The PDK used here is ASAP7 with modified .lib files: the timing, capacitance and power values were changed, while the .lef, .gds and wire RC files are unchanged. All results below are for the modified .lib, and differ from what the original PDK gives.

--- src/rtl/lut_loader_pkg.sv ---
// Shared types and default constants for the serial LUT table loader.
package lut_loader_pkg;

  localparam int LUT_TABLE_BITS = 64;
  localparam int LUT_HALF_PER   = 2;

  typedef enum logic [2:0] {
    IDLE,
    PREP,
    LO,
    HI,
    STALL,
    FINISH
  } state_t;

endpackage

--- src/rtl/lut_sclk_timer.sv ---
// Reloadable half-period down-counter; expire is high on the last cycle of a
// half-period that was started by load.
module lut_sclk_timer
  import lut_loader_pkg::*;
#(
  parameter int HALF_PER = LUT_HALF_PER
) (
  input  logic clk,
  input  logic rst_n,
  input  logic load,
  output logic expire
);

  localparam int CW = $clog2(HALF_PER + 1);

  logic [CW-1:0] cnt;

  // NOTE: sequential state uses non-blocking assignments so every flop samples
  // pre-edge values regardless of block ordering.
  always_ff @(posedge clk or negedge rst_n) begin
    if (!rst_n) begin
      cnt <= '0;
    end else if (load) begin
      cnt <= CW'(HALF_PER - 1);
    end else if (cnt != '0) begin
      cnt <= cnt - 1'b1;
    end
  end

  assign expire = (cnt == '0);

endmodule

--- src/rtl/lut_table_loader.sv ---
// Byte-stream to three-wire serial loader for the 16x4 LUT, MSB first.
// Optional nibble checksum output enabled by defining LUT_LOADER_CKSUM_EN.
module lut_table_loader
  import lut_loader_pkg::*;
#(
  parameter int TABLE_BITS = LUT_TABLE_BITS,
  parameter int HALF_PER   = LUT_HALF_PER
) (
  input  logic       clk,
  input  logic       rst_n,
  input  logic       start,
  input  logic       abort,
  input  logic [7:0] in_data,
  input  logic       in_valid,
  output logic       in_ready,
  output logic       sd,
  output logic       sclk,
  output logic       cs_n,
  output logic       busy,
  output logic       done,
  output logic       aborted
`ifdef LUT_LOADER_CKSUM_EN
  ,
  output logic [3:0] cksum
`endif
);

  localparam int NBYTES = TABLE_BITS / 8;
  localparam int BCW    = $clog2(TABLE_BITS + 1);
  localparam int YCW    = $clog2(NBYTES + 1);
  localparam logic [BCW-1:0] BITS_L  = BCW'(TABLE_BITS);
  localparam logic [YCW-1:0] BYTES_L = YCW'(NBYTES);

  state_t         state, state_d;
  logic           expire, tmr_load;
  logic [7:0]     shreg, shreg_d, hold, hold_d;
  logic           full, full_d;
  logic [BCW-1:0] bit_cnt, bit_cnt_d, bit_inc;
  logic [YCW-1:0] byte_cnt, byte_cnt_d;
  logic           aborted_d, sd_d, sclk_d, cs_n_d, busy_d, done_d, in_ready_d;
  logic           accept, hi_exit, boundary, last_bit, move_hold;

  assign accept   = in_valid & in_ready;
  assign hi_exit  = (state == HI) && expire;
  assign bit_inc  = bit_cnt + 1'b1;
  assign boundary = (bit_inc[2:0] == 3'd0);
  assign last_bit = (bit_inc == BITS_L);

  // Every state change restarts the half-period; only LO, HI and FINISH use it.
  assign tmr_load = (state_d != state);

  lut_sclk_timer #(.HALF_PER(HALF_PER)) u_timer (
    .clk    (clk),
    .rst_n  (rst_n),
    .load   (tmr_load),
    .expire (expire)
  );

  always_ff @(posedge clk or negedge rst_n) begin
    if (!rst_n) state <= IDLE;
    else        state <= state_d;
  end

  always_comb begin
    state_d = state;
    case (state)
      IDLE:   if (start) state_d = PREP;
      PREP:   if (accept) state_d = LO;
      LO:     if (expire) state_d = HI;
      HI: begin
        if (expire) begin
          if (last_bit)                state_d = FINISH;
          else if (boundary && !full)  state_d = STALL;
          else                         state_d = LO;
        end
      end
      STALL:  if (full) state_d = LO;
      FINISH: if (expire) state_d = IDLE;
      default: state_d = IDLE;
    endcase
    if (state != IDLE && abort) state_d = IDLE;
  end

  // Outputs are decoded from the next state and registered below, so the
  // serial pins switch cleanly on the clock edge.
  always_comb begin
    sclk_d = (state_d == HI);
    cs_n_d = !(state_d inside {LO, HI, STALL, FINISH});
    busy_d = (state_d != IDLE);
    done_d = (state == FINISH) && expire && !abort;
  end

  assign move_hold = (state_d == LO) && ((state == STALL) || (state == HI && boundary));

  // NOTE: every variable gets a default at the top of a combinational block so
  // no path leaves it unassigned and no latch is inferred.
  always_comb begin
    hold_d     = hold;
    full_d     = full;
    shreg_d    = shreg;
    bit_cnt_d  = bit_cnt;
    byte_cnt_d = byte_cnt;
    aborted_d  = aborted;
    if (state == IDLE) begin
      if (start) begin
        bit_cnt_d  = '0;
        byte_cnt_d = '0;
        aborted_d  = 1'b0;
        full_d     = 1'b0;
      end
    end else if (abort) begin
      full_d    = 1'b0;
      aborted_d = 1'b1;
    end else begin
      if (accept) begin
        byte_cnt_d = byte_cnt + 1'b1;
        // The first byte bypasses the holding register so PREP lasts one cycle.
        if (state == PREP) begin
          shreg_d = in_data;
        end else begin
          hold_d = in_data;
          full_d = 1'b1;
        end
      end
      if (hi_exit) begin
        bit_cnt_d = bit_inc;
        if (!boundary) shreg_d = {shreg[6:0], 1'b0};
      end
      if (move_hold) begin
        shreg_d = hold;
        full_d  = 1'b0;
      end
    end
    sd_d       = ((state_d == LO) && (state != LO)) ? shreg_d[7] : sd;
    in_ready_d = busy_d && !full_d && (byte_cnt_d < BYTES_L);
  end

  // NOTE: the holding byte and shift register are datapath that could go
  // unreset; they are reset here so sd comes up at a defined level.
  always_ff @(posedge clk or negedge rst_n) begin
    if (!rst_n) begin
      hold     <= '0;
      full     <= 1'b0;
      shreg    <= '0;
      bit_cnt  <= '0;
      byte_cnt <= '0;
      aborted  <= 1'b0;
      sd       <= 1'b0;
      sclk     <= 1'b0;
      cs_n     <= 1'b1;
      busy     <= 1'b0;
      done     <= 1'b0;
      in_ready <= 1'b0;
    end else begin
      hold     <= hold_d;
      full     <= full_d;
      shreg    <= shreg_d;
      bit_cnt  <= bit_cnt_d;
      byte_cnt <= byte_cnt_d;
      aborted  <= aborted_d;
      sd       <= sd_d;
      sclk     <= sclk_d;
      cs_n     <= cs_n_d;
      busy     <= busy_d;
      done     <= done_d;
      in_ready <= in_ready_d;
    end
  end

`ifdef LUT_LOADER_CKSUM_EN
  always_ff @(posedge clk or negedge rst_n) begin
    if (!rst_n) begin
      cksum <= '0;
    end else if (state == IDLE && start) begin
      cksum <= '0;
    end else if (state != IDLE && !abort && accept) begin
      cksum <= cksum ^ in_data[7:4] ^ in_data[3:0];
    end
  end
`endif

endmodule

--- config.mk ---
export PLATFORM = asap7
export DESIGN_NAME = lut_table_loader
export DESIGN_NICKNAME = d
export VERILOG_FILES = /design/src/rtl/lut_loader_pkg.sv /design/src/rtl/lut_sclk_timer.sv /design/src/rtl/lut_table_loader.sv
export SDC_FILE = /design/constraint.sdc
export NUM_CORES = 1
export LEC_CHECK = 0
export BC_NLDM_LIB_FILES = /design/modified/asap7sc7p5t_AO_RVT_FF_nldm_211120.lib /design/modified/asap7sc7p5t_INVBUF_RVT_FF_nldm_220122.lib /design/modified/asap7sc7p5t_OA_RVT_FF_nldm_211120.lib /design/modified/asap7sc7p5t_SIMPLE_RVT_FF_nldm_211120.lib /design/modified/asap7sc7p5t_SEQ_RVT_FF_nldm_220123.lib
export CAP_MARGIN = 20
export CELL_PAD_IN_SITES_DETAIL_PLACEMENT = 0
export CELL_PAD_IN_SITES_GLOBAL_PLACEMENT = 1
export CORE_MARGIN = 1
export CORE_UTILIZATION = 46
export CORNER = BC
export CTS_CLUSTER_SIZE = 10
export DETAILED_ROUTE_END_ITERATION = 10
export DONT_BUFFER_PORTS = 1
export PLACE_DENSITY = 0.75
export SLEW_MARGIN = 10
export SYNTH_ARGS = -nofsm -noshare
export SYNTH_HDL_FRONTEND = slang
export SYNTH_SLANG_ARGS = --single-unit
--- constraint.sdc ---
# times in ps, capacitances in fF
create_clock -name clk -period 190 [get_ports clk]
set_input_delay 0 -clock clk [delete_from_list [all_inputs] [get_ports clk]]
set_output_delay 0 -clock clk [all_outputs]
set_load 5 [all_outputs]
--- asap7_excerpts/config.mk ---
# Excerpt of asap7/config.mk
# The design's config.mk overrides what is set with ?=.
export DONT_USE_CELLS          = *x1p*_ASAP7* *xp*_ASAP7*
export DONT_USE_CELLS          += SDF* ICG*
export IO_PLACER_H             ?= M4
export IO_PLACER_V             ?= M5
export PLACE_DENSITY ?= 0.60
export MIN_ROUTING_LAYER       ?= M2
export MIN_CLK_ROUTING_LAYER   ?= M4
export MAX_ROUTING_LAYER       ?= M7
--- asap7_excerpts/tech.lef ---
# Excerpt of asap7/lef/asap7_tech_1x_201209.lef
LAYER M2
  TYPE ROUTING ;
  DIRECTION HORIZONTAL ;
  WIDTH 0.018 ;
  PITCH 0.045 0.036 ;
END M2
LAYER M3
  TYPE ROUTING ;
  DIRECTION VERTICAL ;
  PITCH 0.036 ;
  WIDTH 0.018 ;
END M3
LAYER M4
  TYPE ROUTING ;
  DIRECTION HORIZONTAL ;
  PITCH 0.048 ;
  WIDTH 0.024 ;
END M4
LAYER M5
  TYPE ROUTING ;
  DIRECTION VERTICAL ;
  PITCH 0.048 ;
  WIDTH 0.024 ;
END M5
LAYER M6
  TYPE ROUTING ;
  DIRECTION HORIZONTAL ;
  PITCH 0.064 ;
  WIDTH 0.032 ;
END M6
LAYER M7
  TYPE ROUTING ;
  DIRECTION VERTICAL ;
  PITCH 0.064 ;
  WIDTH 0.032 ;
  TYPE ROUTING ;
  DIRECTION VERTICAL ;
END M7
# Excerpt of asap7/lef/asap7sc7p5t_28_R_1x_220121a.lef
SITE asap7sc7p5t
  CLASS CORE ;
  SIZE 0.054 BY 0.270 ;
END asap7sc7p5t
--- asap7_excerpts/setRC.tcl ---
# Excerpt of asap7/setRC.tcl
# Resistance in kohm and capacitance in fF, per um of wire. Final timing uses extracted values instead.
set_layer_rc -layer M2 -resistance 4.62311E-02 -capacitance 1.84542E-01
set_layer_rc -layer M3 -resistance 3.63251E-02 -capacitance 1.53955E-01
set_layer_rc -layer M4 -resistance 2.03083E-02 -capacitance 1.89434E-01
set_layer_rc -layer M5 -resistance 1.93005E-02 -capacitance 1.71593E-01
set_layer_rc -layer M6 -resistance 1.18619E-02 -capacitance 1.76146E-01
set_layer_rc -layer M7 -resistance 1.25311E-02 -capacitance 1.47030E-01
set_wire_rc -signal -resistance 3.23151E-02 -capacitance 1.73323E-01
set_wire_rc -clock -resistance 5.13971E-02 -capacitance 1.44549E-01
--- asap7_excerpts/modified/cells.lib ---
/* modified .lib (not the original values) */
/* Excerpt of the modified library that the flow read. Cells: for some kinds of gate, the type with
   the most instances after synthesis of the first run. Some cells of the worst setup path after
   synthesis of the first run are included. Delay tables are given for some arcs of that path, cut
   to the rows and columns near its slews and loads. Where several tables fit an arc's edges, the
   slowest sets its delay; tables that set no delay on this path are left out. The other tables are
   samples, cut to their first index points. Units and nominal conditions, the same in each file,
   are given once. Other cells, attributes and tables are omitted. */
/* /design/modified/asap7sc7p5t_AO_RVT_FF_nldm_211120.lib (modified) */
library (asap7sc7p5t_AO_RVT_FF_nldm_211120) {
  delay_model : table_lookup;
  capacitive_load_unit (1,ff);
  leakage_power_unit : "1pW";
  time_unit : "1ps";
  voltage_unit : "1V";
  nom_voltage : 0.77;
  lu_table_template (delay_template_7x7_x1) {
    variable_1 : input_net_transition;
    variable_2 : total_output_net_capacitance;
  }
  cell (AO21x1_ASAP7_75t_R) {
    area : 0.08748;
    leakage_power () {
      value : 58.2307;
    }
    pin (Y) {
      direction : output;
      function : "(A1 * A2) + (B)";
    }
    pin (A1) {
      direction : input;
      capacitance : 0.558007;
      rise_capacitance : 0.558007;
      fall_capacitance : 0.550437;
    }
    pin (A2) {
      direction : input;
      capacitance : 0.570756;
      rise_capacitance : 0.570756;
      fall_capacitance : 0.570601;
    }
    pin (B) {
      direction : input;
      capacitance : 0.571017;
      rise_capacitance : 0.564136;
      fall_capacitance : 0.571017;
    }
  }
  cell (AO32x2_ASAP7_75t_R) {
    area : 0.13122;
    pin (Y) {
      direction : output;
      function : "(A1 * A2 * A3) + (B1 * B2)";
      timing () {
        related_pin : "A2";
        timing_sense : positive_unate;
        timing_type : combinational;
        when : "(A1 * A3 * B1 * !B2)";
        cell_fall (delay_template_7x7_x1) {
          index_1 ("5, 10");
          index_2 ("1.44, 2.88, 5.76");
          values ( \
            "29.5304, 32.8696, 38.2509", \
            "30.9229, 34.264, 39.6664" \
          );
        }
      }
    }
    pin (A1) {
      direction : input;
      capacitance : 0.50573;
      rise_capacitance : 0.501583;
      fall_capacitance : 0.50573;
    }
    pin (A2) {
      direction : input;
      capacitance : 0.42259;
      rise_capacitance : 0.42259;
      fall_capacitance : 0.419869;
    }
    pin (A3) {
      direction : input;
      capacitance : 0.465494;
      rise_capacitance : 0.465494;
      fall_capacitance : 0.462236;
    }
    pin (B1) {
      direction : input;
      capacitance : 0.438623;
      rise_capacitance : 0.438623;
      fall_capacitance : 0.438481;
    }
    pin (B2) {
      direction : input;
      capacitance : 0.399268;
      rise_capacitance : 0.399268;
      fall_capacitance : 0.394972;
    }
  }
}
/* /design/modified/asap7sc7p5t_INVBUF_RVT_FF_nldm_220122.lib (modified) */
library (asap7sc7p5t_INVBUF_RVT_FF_nldm_211120) {
  lu_table_template (delay_template_7x7_x1) {
    variable_1 : input_net_transition;
    variable_2 : total_output_net_capacitance;
  }
  cell (BUFx2_ASAP7_75t_R) {
    area : 0.0729;
    leakage_power () {
      value : 57.4059;
    }
    pin (Y) {
      direction : output;
      function : "A";
    }
    pin (A) {
      direction : input;
      capacitance : 0.571272;
      rise_capacitance : 0.571272;
      fall_capacitance : 0.570939;
    }
  }
  cell (BUFx3_ASAP7_75t_R) {
    area : 0.08748;
    pin (Y) {
      direction : output;
      function : "A";
      timing () {
        related_pin : "A";
        timing_sense : positive_unate;
        timing_type : combinational;
        cell_rise (delay_template_7x7_x1) {
          index_1 ("10, 20, 40");
          index_2 ("2.88, 5.76, 11.52, 23.04");
          values ( \
            "17.4376, 20.844, 27.1064, 39.2415", \
            "20.6441, 24.0654, 30.277, 42.4162", \
            "24.9316, 28.3914, 34.7119, 46.7973" \
          );
        }
      }
    }
    pin (A) {
      direction : input;
      capacitance : 0.686578;
      rise_capacitance : 0.686432;
      fall_capacitance : 0.686578;
    }
  }
  cell (INVx1_ASAP7_75t_R) {
    area : 0.04374;
    leakage_power () {
      value : 28.3761;
    }
    pin (Y) {
      direction : output;
      function : "!A";
    }
    pin (A) {
      direction : input;
      capacitance : 0.772599;
      rise_capacitance : 0.772556;
      fall_capacitance : 0.772599;
    }
  }
  cell (INVx4_ASAP7_75t_R) {
    area : 0.08748;
    pin (Y) {
      direction : output;
      function : "!A";
      timing () {
        related_pin : "A";
        timing_sense : negative_unate;
        timing_type : combinational;
        cell_rise (delay_template_7x7_x1) {
          index_1 ("10, 20, 40, 80");
          index_2 ("2.88, 5.76");
          values ( \
            "6.75542, 9.18175", \
            "8.86918, 12.0408", \
            "11.7535, 15.9435", \
            "15.7533, 21.4756" \
          );
        }
      }
    }
    pin (A) {
      direction : input;
      capacitance : 2.93043;
      rise_capacitance : 2.93043;
      fall_capacitance : 2.92626;
    }
  }
}
/* /design/modified/asap7sc7p5t_OA_RVT_FF_nldm_211120.lib (modified) */
library (asap7sc7p5t_OA_RVT_FF_nldm_211120) {
  lu_table_template (delay_template_7x7_x1) {
    variable_1 : input_net_transition;
    variable_2 : total_output_net_capacitance;
  }
  power_lut_template (power_template_7x7_x1) {
    variable_1 : input_transition_time;
    variable_2 : total_output_net_capacitance;
  }
  cell (OA21x2_ASAP7_75t_R) {
    area : 0.10206;
    leakage_power () {
      value : 98.2662;
    }
    pin (Y) {
      direction : output;
      function : "(A1 * B) + (A2 * B)";
      internal_power () {
        related_pin : "B";
        when : "(!A1 * A2)";
        rise_power (power_template_7x7_x1) {
          index_1 ("5, 10");
          index_2 ("1.44, 2.88, 5.76");
          values ( \
            "0.318384, 0.333118, 0.349537", \
            "0.309732, 0.323489, 0.34078" \
          );
        }
      }
    }
    pin (A1) {
      direction : input;
      capacitance : 0.482318;
      rise_capacitance : 0.475894;
      fall_capacitance : 0.482318;
    }
    pin (A2) {
      direction : input;
      capacitance : 0.505822;
      rise_capacitance : 0.505822;
      fall_capacitance : 0.505768;
    }
    pin (B) {
      direction : input;
      capacitance : 0.49633;
      rise_capacitance : 0.49633;
      fall_capacitance : 0.490817;
    }
  }
  cell (OA31x2_ASAP7_75t_R) {
    area : 0.2187;
    pin (Y) {
      direction : output;
      function : "(A1 * B1) + (A2 * B1) + (A3 * B1)";
      timing () {
        related_pin : "A2";
        timing_sense : positive_unate;
        timing_type : combinational;
        cell_rise (delay_template_7x7_x1) {
          index_1 ("5, 10, 20");
          index_2 ("1.44, 2.88");
          values ( \
            "16.5587, 18.8796", \
            "17.6436, 19.9751", \
            "20.1594, 22.4612" \
          );
        }
      }
    }
    pin (A1) {
      direction : input;
      capacitance : 0.76195;
      rise_capacitance : 0.74781;
      fall_capacitance : 0.76195;
    }
    pin (A2) {
      direction : input;
      capacitance : 0.765309;
      rise_capacitance : 0.752898;
      fall_capacitance : 0.765309;
    }
    pin (A3) {
      direction : input;
      capacitance : 0.903778;
      rise_capacitance : 0.903778;
      fall_capacitance : 0.902538;
    }
    pin (B1) {
      direction : input;
      capacitance : 0.433808;
      rise_capacitance : 0.433808;
      fall_capacitance : 0.427939;
    }
  }
}
/* /design/modified/asap7sc7p5t_SIMPLE_RVT_FF_nldm_211120.lib (modified) */
library (asap7sc7p5t_SIMPLE_RVT_FF_nldm_250407) {
  lu_table_template (delay_template_7x7) {
    variable_1 : input_net_transition;
    variable_2 : total_output_net_capacitance;
  }
  power_lut_template (power_template_7x7) {
    variable_1 : input_transition_time;
    variable_2 : total_output_net_capacitance;
  }
  cell (AND3x1_ASAP7_75t_R) {
    area : 0.08748;
    cell_leakage_power : 34.8204;
    leakage_power () {
      value : 34.8204;
    }
    pin (Y) {
      direction : output;
      function : "(A * B * C)";
    }
    pin (A) {
      direction : input;
      capacitance : 0.77092;
      rise_capacitance : 0.769858;
      fall_capacitance : 0.77092;
    }
    pin (B) {
      direction : input;
      capacitance : 0.722687;
      rise_capacitance : 0.722687;
      fall_capacitance : 0.709506;
    }
    pin (C) {
      direction : input;
      capacitance : 0.761592;
      rise_capacitance : 0.761592;
      fall_capacitance : 0.747504;
    }
  }
  cell (AND4x2_ASAP7_75t_R) {
    area : 0.11664;
    pin (Y) {
      direction : output;
      function : "(A * B * C * D)";
      timing () {
        related_pin : "D";
        timing_sense : positive_unate;
        timing_type : combinational;
        cell_rise (delay_template_7x7) {
          index_1 ("40, 80");
          index_2 ("1.44, 2.88");
          values ( \
            "34.9407, 38.8398", \
            "37.8274, 41.8085" \
          );
        }
      }
    }
    pin (A) {
      direction : input;
      capacitance : 0.775081;
      rise_capacitance : 0.773806;
      fall_capacitance : 0.775081;
    }
    pin (B) {
      direction : input;
      capacitance : 0.724098;
      rise_capacitance : 0.724098;
      fall_capacitance : 0.711205;
    }
    pin (C) {
      direction : input;
      capacitance : 0.721413;
      rise_capacitance : 0.721413;
      fall_capacitance : 0.708103;
    }
    pin (D) {
      direction : input;
      capacitance : 0.742336;
      rise_capacitance : 0.742336;
      fall_capacitance : 0.727908;
    }
  }
  cell (NAND2x1_ASAP7_75t_R) {
    area : 0.08748;
    cell_leakage_power : 48.9253;
    leakage_power () {
      value : 48.9253;
    }
    pin (Y) {
      direction : output;
      function : "(!A) + (!B)";
      timing () {
        related_pin : "A";
        timing_sense : negative_unate;
        timing_type : combinational;
        cell_rise (delay_template_7x7) {
          index_1 ("5, 10");
          index_2 ("0.72, 1.44");
          values ( \
            "7.59984, 9.56206", \
            "9.2061, 11.18" \
          );
        }
      }
      internal_power () {
        related_pin : "B";
        rise_power (power_template_7x7) {
          index_1 ("5, 10");
          index_2 ("0.72, 1.44");
          values ( \
            "0.295251, 0.322805", \
            "0.269286, 0.293192" \
          );
        }
      }
    }
    pin (A) {
      direction : input;
      capacitance : 1.13293;
      rise_capacitance : 1.13293;
      fall_capacitance : 1.09758;
    }
    pin (B) {
      direction : input;
      capacitance : 1.13458;
      rise_capacitance : 1.13289;
      fall_capacitance : 1.13458;
    }
  }
  cell (NOR2x1_ASAP7_75t_R) {
    area : 0.08748;
    cell_leakage_power : 24.3126;
    leakage_power () {
      value : 24.3126;
    }
    pin (Y) {
      direction : output;
      function : "(!A * !B)";
      timing () {
        related_pin : "A";
        timing_sense : negative_unate;
        timing_type : combinational;
        cell_rise (delay_template_7x7) {
          index_1 ("5, 10");
          index_2 ("0.72, 1.44");
          values ( \
            "8.3746, 10.7062", \
            "9.87886, 12.2849" \
          );
        }
      }
    }
    pin (A) {
      direction : input;
      capacitance : 1.1766;
      rise_capacitance : 1.13697;
      fall_capacitance : 1.1766;
    }
    pin (B) {
      direction : input;
      capacitance : 1.19253;
      rise_capacitance : 1.19253;
      fall_capacitance : 1.19041;
    }
  }
  cell (OR3x1_ASAP7_75t_R) {
    area : 0.08748;
    cell_leakage_power : 30.5788;
    leakage_power () {
      value : 30.5788;
    }
    pin (Y) {
      direction : output;
      function : "(A) + (B) + (C)";
      timing () {
        related_pin : "A";
        timing_sense : positive_unate;
        timing_type : combinational;
        cell_rise (delay_template_7x7) {
          index_1 ("5, 10, 20");
          index_2 ("0.72, 1.44");
          values ( \
            "7.38929, 8.92891", \
            "8.43023, 9.9718", \
            "9.85206, 11.4158" \
          );
        }
      }
    }
    pin (A) {
      direction : input;
      capacitance : 0.529493;
      rise_capacitance : 0.529493;
      fall_capacitance : 0.528498;
    }
    pin (B) {
      direction : input;
      capacitance : 0.496681;
      rise_capacitance : 0.487183;
      fall_capacitance : 0.496681;
    }
    pin (C) {
      direction : input;
      capacitance : 0.523477;
      rise_capacitance : 0.512862;
      fall_capacitance : 0.523477;
    }
  }
  cell (TIEHIx1_ASAP7_75t_R) {
    area : 0.04374;
    cell_leakage_power : 0.657283;
    leakage_power () {
      value : 0.657283;
    }
    pin (H) {
      direction : output;
      function : "1";
    }
  }
  cell (XNOR2x1_ASAP7_75t_R) {
    area : 0.17496;
    cell_leakage_power : 79.6316;
    leakage_power () {
      value : 79.6316;
    }
    pin (Y) {
      direction : output;
      function : "(A * B) + (!A * !B)";
      timing () {
        related_pin : "A";
        timing_sense : non_unate;
        timing_type : combinational;
        cell_rise (delay_template_7x7) {
          index_1 ("5, 10, 20");
          index_2 ("0.72, 1.44, 2.88");
          values ( \
            "9.93396, 12.5883, 17.6891", \
            "12.0353, 14.6396, 19.7362", \
            "15.3532, 18.5818, 24.0277" \
          );
        }
      }
    }
    pin (A) {
      direction : input;
      capacitance : 1.44585;
      rise_capacitance : 1.40746;
      fall_capacitance : 1.44585;
    }
    pin (B) {
      direction : input;
      capacitance : 1.46135;
      rise_capacitance : 1.44906;
      fall_capacitance : 1.46135;
    }
  }
}
/* /design/modified/asap7sc7p5t_SEQ_RVT_FF_nldm_220123.lib (modified) */
library (asap7sc7p5t_SEQ_RVT_FF_nldm_220123) {
  lu_table_template (delay_template_7x7) {
    variable_1 : input_net_transition;
    variable_2 : total_output_net_capacitance;
  }
  power_lut_template (passive_power_template_7x1) {
    variable_1 : input_transition_time;
  }
  cell (DFFASRHQNx1_ASAP7_75t_R) {
    area : 0.37908;
    leakage_power () {
      value : 80.0818;
    }
    pin (QN) {
      direction : output;
      function : "IQN";
      timing () {
        related_pin : "CLK";
        timing_sense : non_unate;
        timing_type : rising_edge;
        cell_fall (delay_template_7x7) {
          index_1 ("5, 10, 20");
          index_2 ("1.44, 2.88, 5.76");
          values ( \
            "30.3305, 35.0675, 42.2924", \
            "31.4834, 36.2209, 43.4437", \
            "33.5804, 38.3243, 45.5475" \
          );
        }
      }
    }
    pin (CLK) {
      direction : input;
      capacitance : 0.49812;
      rise_capacitance : 0.49812;
      fall_capacitance : 0.497928;
      internal_power () {
        when : "(!D * !RESETN * !SETN * !QN)";
        rise_power (passive_power_template_7x1) {
          index_1 ("5, 10");
          values ( \
            "0.61548, 0.606574" \
          );
        }
      }
    }
    pin (D) {
      direction : input;
      capacitance : 0.617195;
      rise_capacitance : 0.617195;
      fall_capacitance : 0.614306;
    }
    pin (RESETN) {
      direction : input;
      capacitance : 0.79488;
      rise_capacitance : 0.79488;
      fall_capacitance : 0.7923;
    }
    pin (SETN) {
      direction : input;
      capacitance : 1.15282;
      rise_capacitance : 1.15049;
      fall_capacitance : 1.15282;
    }
    ff (IQN,IQNN) {
      clear : "!SETN";
      clocked_on : "CLK";
      next_state : "!D";
      preset : "!RESETN";
    }
  }
}
The following results are with the modified .lib, not the original.
The excerpt's cells in the synthesized netlist of the first run
Instances and area
  DFFASRHQNx1: number 40, total area 15.163 sq um
  INVx1: number 35, total area 1.531 sq um
  NAND2x1: number 23, total area 2.012 sq um
  OA21x2: number 16, total area 1.633 sq um
  AND3x1: number 15, total area 1.312 sq um
  AO21x1: number 10, total area 0.875 sq um
  OA31x2: number 8, total area 1.750 sq um
  NOR2x1: number 7, total area 0.612 sq um
  OR3x1: number 6, total area 0.525 sq um
  BUFx2: number 6, total area 0.437 sq um
  XNOR2x1: number 3, total area 0.525 sq um
  AND4x2: number 3, total area 0.350 sq um
  BUFx3: number 3, total area 0.262 sq um
  INVx4: number 2, total area 0.175 sq um
  AO32x2: number 1, total area 0.131 sq um
  TIEHIx1: number 1, total area 0.044 sq um
  other types (29): number 74, total area 9.360 sq um
  total: number 253, total area 36.698 sq um

Slew, load and delay along the worst setup path after synthesis of the first run
No wires, ideal clock.
Launch
  kind: register to register
  clock arrival at the launching flip-flop: 0.0 ps
Arcs
  DFFASRHQNx1: timing arc CLK->QN, edges rise->fall, slew at the input 0.0 ps, fanout 4, output load 2.28 fF, arc delay 32.0 ps
  INVx1: timing arc A->Y, edges fall->rise, slew at the input 17.7 ps, fanout 4, output load 7.23 fF, arc delay 28.3 ps
  AND4x2: timing arc D->Y, edges rise->rise, slew at the input 47.9 ps, fanout 1, output load 0.84 fF, arc delay 33.9 ps
  OAI21x1: timing arc A2->Y, edges rise->fall, slew at the input 12.2 ps, fanout 1, output load 0.42 fF, arc delay 5.7 ps
  AO32x2: timing arc A2->Y, edges fall->fall, slew at the input 7.7 ps, fanout 4, output load 4.79 fF, arc delay 37.2 ps
  INVx4: timing arc A->Y, edges fall->rise, slew at the input 21.9 ps, fanout 6, output load 4.13 fF, arc delay 10.6 ps
  BUFx3: timing arc A->Y, edges rise->rise, slew at the input 12.6 ps, fanout 10, output load 7.73 fF, arc delay 23.8 ps
  AND3x1: timing arc B->Y, edges rise->rise, slew at the input 21.9 ps, fanout 1, output load 0.75 fF, arc delay 23.6 ps
  OA31x2: timing arc A2->Y, edges rise->rise, slew at the input 11.5 ps, fanout 1, output load 0.62 fF, arc delay 16.7 ps
At the end point
  data arrival time: 211.6 ps
  required time: 179.0 ps
  slack: -32.6 ps

The following results are with the modified .lib, not the original.
==> summary.md, run 1 <==
| Metric | Value |
|---|---|
| Residual DRC | `0` |
| RePlAce Congestion | `0.571` |
| M2 Wirelength | `287 um` |
| Post-synthesis sequential area ratio | `41.3%` |
| Crit path launch | `state[0]$_DFF_PN0_` |
| Area Overhead vs Synth | `32.7%` |
| Die Span X | `10.9 um` |
| Fin Clk Skew | `4.18 ps` |
| Critical path's top delay family | `simple AND/OR/NAND/NOR gates` |
| # nets final | `408` |
| Share of post-route cells with drive strength above 1 | `47.1%` |
| Placed Instance Area | `44.1 um2` |
| Max incr delay on CP | `54 ps` |
| Pleak | `17.1 nW` |
| Reg2reg path depth | `7` |
| Worst-skew pair later-pin latency | `46 ps` |
| Finished Cell Area | `48.7 um2` |
| CP Data Required Time | `226 ps` |
| Startpoint Class | `flip-flop` |
| Power Density | `47900 mW/mm2` |
| Via density | `6.17` |
| Vias in the first global route | `2642` |
| Ant. Diodes | `0` |
| DIE AREA | `119 um2` |
| Largest net degree at the start of global routing | `41` |
| Initial core utilization | `48.0%` |
| Cell Area, Synth | `36.7 um2` |
| Setup CP Type | `reg2reg` |
| Core footprint | `76.5 um2` |
| Final setup viols | `36` |
| M4 wire length | `65 um` |
| Final worst-path cycle share | `117%` |
| Worst Path Max Fanout | `7` |
| Reg2reg start | `state[0]$_DFF_PN0_` |
| Detailed placement HPWL | `541 um` |
| CTS tree | `done` |
| Mapped Cells | `253` |
| First-pass GRT wire length | `1250 um` |
| Status | `complete, but fails checks` |
| Pre-Repair DR Iteration Count | `4` |
| Worst-path cell chain | `INVx6 -> AND4x2 -> OAI21x1 -> AO32x2 -> INVx4 -> XNOR2x2 -> AND5x2` |
| Routed M3 length | `370 um` |
| Worst-margin pin slew | `172 ps` |
| DRT antenna net count | `0` |
| Period minus WS final | `222 ps` |
| Hold slack final | `-3.99 ps` |
| Worst reg2reg endpoint | `u_timer.cnt[1]$_DFFE_PN0P_` |
| Final WS setup | `-31.8 ps` |
| H-tree levels | `2` |
| Yosys warning total | `1` |
| Total CTS buffers | `5` |
| VDD IR max | `11000 uV` |
| CTS Sinks | `40` |
| Clock Tree Root | `BUFx2` |
| Top-level I/O count | `20` |
| Die height | `10.9 um` |
| Headroom to the max-slew limit | `46.2%` |
| Seq cells post-synth | `40` |
| Post-synthesis cell type count | `45` |
| Overall Power | `2.33 mW` |
| Most common cell after layout, fill and taps aside | `BUFx2` |
| Fin. max-slew vios | `0` |
| Syn_area_per_cell | `0.145 um2` |
| Fillers | `449` |
| Wire length per cell | `1.62 um` |
| R2R Setup Slk | `-32 ps` |
| Drt total wl | `745 um` |
| Initial drt markers | `65` |
| Failing checks | `hold timing, setup timing` |
| Final Hold Vio Count | `4` |
| Clk buf depth | `2` |
| Max-Cap Viols | `0` |
| Site Rows | `32` |
| Total global routing overflow | `0` |
| Via count | `2832` |
| Hold Path Class | `in2async` |
| Crit path to | `u_timer.cnt[1]$_DFFE_PN0P_` |
| Crit path depth | `7` |
| Most frequent cells in the layout | `BUFx2 (56), BUFx3 (52), DFFASRHQNx1 (40), TIEHIx1 (40), INVx1 (34)` |
| Crit-path slowest cell | `DFFASRHQNx1` |
| Clock Pin Slew Worst Setup and Hold Paths | `31 ps` |
| Total GRT Usage | `8.02%` |
| Port-buffer cells | `0` |
| RSZ-0062 raised after global routing | `true` |
| Arrival time worst endpoint | `257 ps` |
| Worst Path Buf+Inv | `2` |
| Fmax | `4510 MHz` |
| Crit. End Element | `flip-flop` |
-- kinds of logic after synthesis --
logic type	after synthesis	synth area share, %
AO/OA/AOI/OAI	64	22.7
XOR/XNOR	7	3.18
buffers and inverters	53	9.10
flip-flops	40	41.3
other	1	0.119
AND/OR/NAND/NOR	88	23.6
-- sequential cells by signal, summed over array words and instances, names as in the netlist, 2 cells and up --
name         cells
hold             8
u_timer.cnt      2
state            3
shreg            8
byte_cnt         4
bit_cnt          7
-- metal layers --
layer | global-route usage [%] | part of all wire [%] | vias to the layer above
M6 | 0 | 0 | 0
M3 | 16.1 | 50 | 157
M4 | 1.73 | 8.7 | 24
M1 | - | - | 1107
M2 | 19.3 | 39 | 1544
M7 | 0 | 0 | -
M5 | 2.00 | 3.0 | 0
-- worst min-delay path by stage --
stage	startpoint	end	cells past startpoint
final	rst_n	bit_cnt[2]$_DFFE_PN0P_	2
after global routing	in_valid	shreg[3]$_DFFE_PN0P_	3
after CTS	in_valid	shreg[3]$_DFFE_PN0P_	3
after detailed placement	rst_n	bit_cnt[3]$_DFFE_PN0P_	0
after global placement	rst_n	bit_cnt[2]$_DFFE_PN0P_	0
after floorplan	rst_n	cs_n$_DFF_PN1_	0
-- report_power, final --
part           total [mW]  internal [mW]  switching [mW]
combinational        1.27          0.829           0.437
sequential          0.890          0.797          0.0934
clock               0.174         0.0743          0.0993
total                2.33           1.70           0.630
-- metrics by stage --
stage / hold slack, ps / utilization (%) / TNS (ps) / setup slack, ps / std cells
final: -3.99 / 63.6 / -611 / -31.8 / 459
after global routing: 2.34 / 63.6 / -758 / -35.3 / 459
after CTS: 0.881 / 63.4 / -581 / -31.6 / 458
after detailed placement: -11.6 / 57.7 / -500 / -29.3 / 399
after global placement: -11.6 / 57.7 / -435 / -25.8 / 399
after floorplan: -19.3 / - / -312 / -27.0 / 292
-- cells in the mapped netlist, drive strengths merged --
cell type | n | area [um2]
INV | 39 | 1.88
OA31 | 8 | 1.75
NOR3 | 1 | 0.292
OA21 | 16 | 1.63
OR4 | 5 | 0.525
DFFASRHQN | 40 | 15.2
OR5 | 4 | 0.467
OAI22 | 1 | 0.146
XNOR2 | 6 | 1.01
OR2 | 5 | 0.437
AO31 | 2 | 0.467
AND3 | 15 | 1.31
AOI211 | 2 | 0.350
AOI221 | 1 | 0.204
NOR2 | 7 | 0.612
AO221 | 2 | 0.306
AO32 | 7 | 0.831
XOR2 | 1 | 0.160
OA211 | 4 | 0.467
TIEHI | 1 | 0.0437
OAI21 | 7 | 0.816
AND4 | 4 | 0.452
AOI21 | 3 | 0.350
AND2 | 12 | 1.11
OR3 | 10 | 1.02
AOI22 | 1 | 0.146
AO21 | 10 | 0.875
BUF | 14 | 1.46
NAND2 | 23 | 2.01
AND5 | 2 | 0.408
-- final cells by class --
class	count	area, um2	share of cell area (%)
Multi-Input combinational cell	159	18.2	37.4
Sequential cell	40	15.2	31.1
Timing Repair Buffer	110	9.30	19.1
Inverter	39	1.90	3.89
Tap cell	64	1.87	3.83
Tie cell	40	1.75	3.59
Clock buffer	6	0.437	0.898
Clock inverter	1	0.0583	0.120
-- repair_timing --
item,in CTS,in global routing
setup endpoints to repair,28,29
pin swaps,12,3
setup buffers,1,2
resized for setup,2,4
endpoints found under the hold margin,74,0
hold buffers,51,0
(Power assumes the default switching activity.)
==> run 2, diff against run 1 <==
- CORE_UTILIZATION: 46 -> 55
- PLACE_DENSITY: 0.75 -> 0.84
- clock period: 190 -> 260 ps (I/O delays scaled with it)
The following results are with the modified .lib, not the original.
==> run 2 against run 1 <==
The flow now finishes without violations. Non-clock buffer count shrank 57. Maximum frequency is 12% lower. Critical path depth unchanged. Clock power down 28%. Sequential cell count stayed put. Design area decreased by 11%. Count of clock-buffer cells in the layout stayed put. Routed wire length shrank 11%. Clock skew increased by 0.28 ps. Highest routed layer unchanged.
==> summary.md, run 2 (synthesized netlist as in run 1, its figures left out) <==
| Metric | Value |
|---|---|
| Post-cts repair resize count | `0 (was 2)` |
| Clock Tree Root | `BUFx2 (unchanged)` |
| Place WS | `16.1 ps (was -29.3 ps)` |
| Pre-Repair DR Iteration Count | `3 (was 4)` |
| Site Rows | `29 (was 32)` |
| CTS Sinks | `40 (unchanged)` |
| Hold slack final | `1.43 ps (was -3.99 ps)` |
| Worst-skew pair later-pin latency | `47 ps (was 46 ps)` |
| Setup CP Type | `reg2reg (unchanged)` |
| DIE AREA | `103 um2 (was 119 um2)` |
| Period minus WS final | `251 ps (was 222 ps)` |
| Fillers | `342 (was 449)` |
| Via count | `2610 (was 2832)` |
| Initial core utilization | `57.9% (was 48.0%)` |
| Arrival time worst endpoint | `287 ps (was 257 ps)` |
| Core footprint | `63.4 um2 (was 76.5 um2)` |
| Combined area of the multi-input logic cells | `18.2 um2 (about the same)` |
| # nets final | `351 (was 408)` |
| Startpoint Class | `flip-flop (unchanged)` |
| Final WS setup | `9.21 ps (was -31.8 ps)` |
| Most common cell after layout, fill and taps aside | `BUFx2 (unchanged)` |
| Status | `finished, final reports clean (was complete, but fails checks)` |
| Final setup viols | `0 (was 36)` |
| Final Hold Vio Count | `0 (was 4)` |
| Crit-path slowest cell | `DFFASRHQNx1 (unchanged)` |
| Final core utilization | `68.0% (was 63.6%)` |
| Residual DRC | `0 (unchanged)` |
| Clk buf depth | `2 (unchanged)` |
| Share of post-route cells with drive strength above 1 | `37.6% (was 47.1%)` |
| Routed M3 length | `329 um (was 370 um)` |
| CTS tree | `done (unchanged)` |
| Worst-margin pin slew | `149 ps (was 172 ps)` |
| VDD IR max | `5880 uV (was 11000 uV)` |
| Clock Pin Slew Worst Setup and Hold Paths | `30 ps (was 31 ps)` |
| Worst Path Buf+Inv | `2 (unchanged)` |
| Vias in the first global route | `2378 (was 2642)` |
| Total CTS buffers | `5 (unchanged)` |
| Headroom to the max-slew limit | `53.3% (was 46.2%)` |
| RSZ-0062 raised after global routing | `false (was true)` |
| Die Span X | `10.2 um (was 10.9 um)` |
| Die height | `10.2 um (was 10.9 um)` |
| Max incr delay on CP | `55 ps (was 54 ps)` |
| Hold Path Class | `in2reg (was in2async)` |
| M4 wire length | `61 um (was 65 um)` |
| Ant. Diodes | `0 (unchanged)` |
| First-pass GRT wire length | `1080 um (was 1250 um)` |
| Worst Path Max Fanout | `16 (was 7)` |
| Drt total wl | `660 um (was 745 um)` |
| Largest net degree at the start of global routing | `41 (unchanged)` |
| M2 Wirelength | `255 um (was 287 um)` |
| RePlAce Congestion | `0.550 (was 0.571)` |
| Fin Clk Skew | `4.47 ps (was 4.18 ps)` |
| Top sig layer | `M5 (unchanged)` |
| Top-level I/O count | `20 (unchanged)` |
| Total GRT Usage | `8.28% (was 8.02%)` |
| CP Data Required Time | `296 ps (was 226 ps)` |
| H-tree levels | `2 (unchanged)` |
| Final worst-path cycle share | `96.5% (was 117%)` |
| Port-buffer cells | `0 (unchanged)` |
| Top flop regs | `hold: 8 flops, shreg: 8 flops, bit_cnt: 7 flops (unchanged)` |
| Pleak | `12.6 nW (was 17.1 nW)` |
| Crit. End Element | `flip-flop (unchanged)` |
| Power Density | `35200 mW/mm2 (was 47900 mW/mm2)` |
| Max-Cap Viols | `0 (unchanged)` |
| Initial drt markers | `42 (was 65)` |
| Setup TNS | `0 ps (was -611 ps)` |
| Fin. max-slew vios | `0 (unchanged)` |
| Total global routing overflow | `0 (unchanged)` |
| Via density | `6.59 (was 6.17)` |
| Wire length per cell | `1.67 um (was 1.62 um)` |
| Fmax | `3990 MHz (was 4510 MHz)` |
| FF+latch area | `15.2 um2 (unchanged)` |
| Critical path's top delay family | `simple AND/OR/NAND/NOR gates (unchanged)` |
| DRT antenna net count | `0 (unchanged)` |
| Area Overhead vs Synth | `17.6% (was 32.7%)` |
| Most frequent cells in the layout | `BUFx2 (53), DFFASRHQNx1 (40), TIEHIx1 (40) (was BUFx2 (56), BUFx3 (52), DFFASRHQNx1 (40), TIEHIx1 (40), INVx1 (34))` |
| Worst-path cell chain | `INVx6 -> AND4x2 -> OAI21x1 -> AO32x2 -> INVx4 -> XNOR2x2 -> AND5x2 (unchanged)` |
| Detailed placement HPWL | `460 um (was 541 um)` |
==> run 2: cell count changes in the layout (fill, tap and decap cells not counted) <==
cell,delta
AND2x2,+1
AND2x4,-1
AND3x1,+1
AND3x2,-1
BUFx2,-3
BUFx3,-47
BUFx4f,-2
BUFx6f,-5
INVx1,+1
INVx2,-1
==> run 2: area by class of cell <==
cell class / instances / share of cell area [%]
clock inverter: 1 / 0.135
timing repair buffer: 53 / 9.29
tap: 58 / 3.92
tie: 40 / 4.06
sequential: 40 / 35.1
clock buffer: 6 / 1.01
inverter: 39 / 4.36
multi-input combinational: 159 / 42.1
==> run 2: final timing paths <==
kind / startpoint / to / slack, ps / cells past startpoint
setup / recovery: state[0]$_DFF_PN0_ / u_timer.cnt[1]$_DFFE_PN0P_ / 9 / 7
hold / removal: start / full$_DFF_PN0_ / 1 / 5
setup reg to reg: state[0]$_DFF_PN0_ / u_timer.cnt[1]$_DFFE_PN0P_ / 9 / 7
hold reg to reg: bit_cnt[6]$_DFFE_PN0P_ / bit_cnt[6]$_DFFE_PN0P_ / 33 / 1
max in group asynchronous: rst_n / cs_n$_DFF_PN1_ / 206 / 2
min in group asynchronous: rst_n / bit_cnt[5]$_DFFE_PN0P_ / 2 / 2
==> run 2: repair_timing <==
item                      CTS  global route
hold buffers               47             0
hold endpoints to repair   78             0
setup buffers               0             0
==> run 2: metrics by stage <==
stage	area, um2	std cells	power (mW)
floorplan	38.4	292	1.31
global placement	39.2	342	1.32
detailed placement	39.2	342	1.33
CTS	43.1	396	1.52
global route	43.1	396	1.56
finish	43.1	396	1.52
==> run 2: per-layer routing <==
metal  track usage [%]  vias to the layer above
M1                   -                      991
M2                18.9                     1448
M3                16.9                      154
M4                2.38                       17
M5                2.27                        0
M6                   0                        0
M7                   0                        -
==> run 2: power by group <==
group          leakage [nW]  internal [mW]  total, mW  switching, mW
sequential             1.90          0.582      0.653         0.0707
clock                 0.201         0.0542      0.126         0.0718
combinational          10.5          0.450      0.742          0.291
==> run 2: worst register-to-register path, delay by kind of cell (launching register included) <==
family,cells,stage delay (ps)
and+or+nand+nor,2,67
DFF,1,55
AOI/OAI and AO/OA,2,45
buffers and inverters,2,38
xor gates and xnor gates,1,35
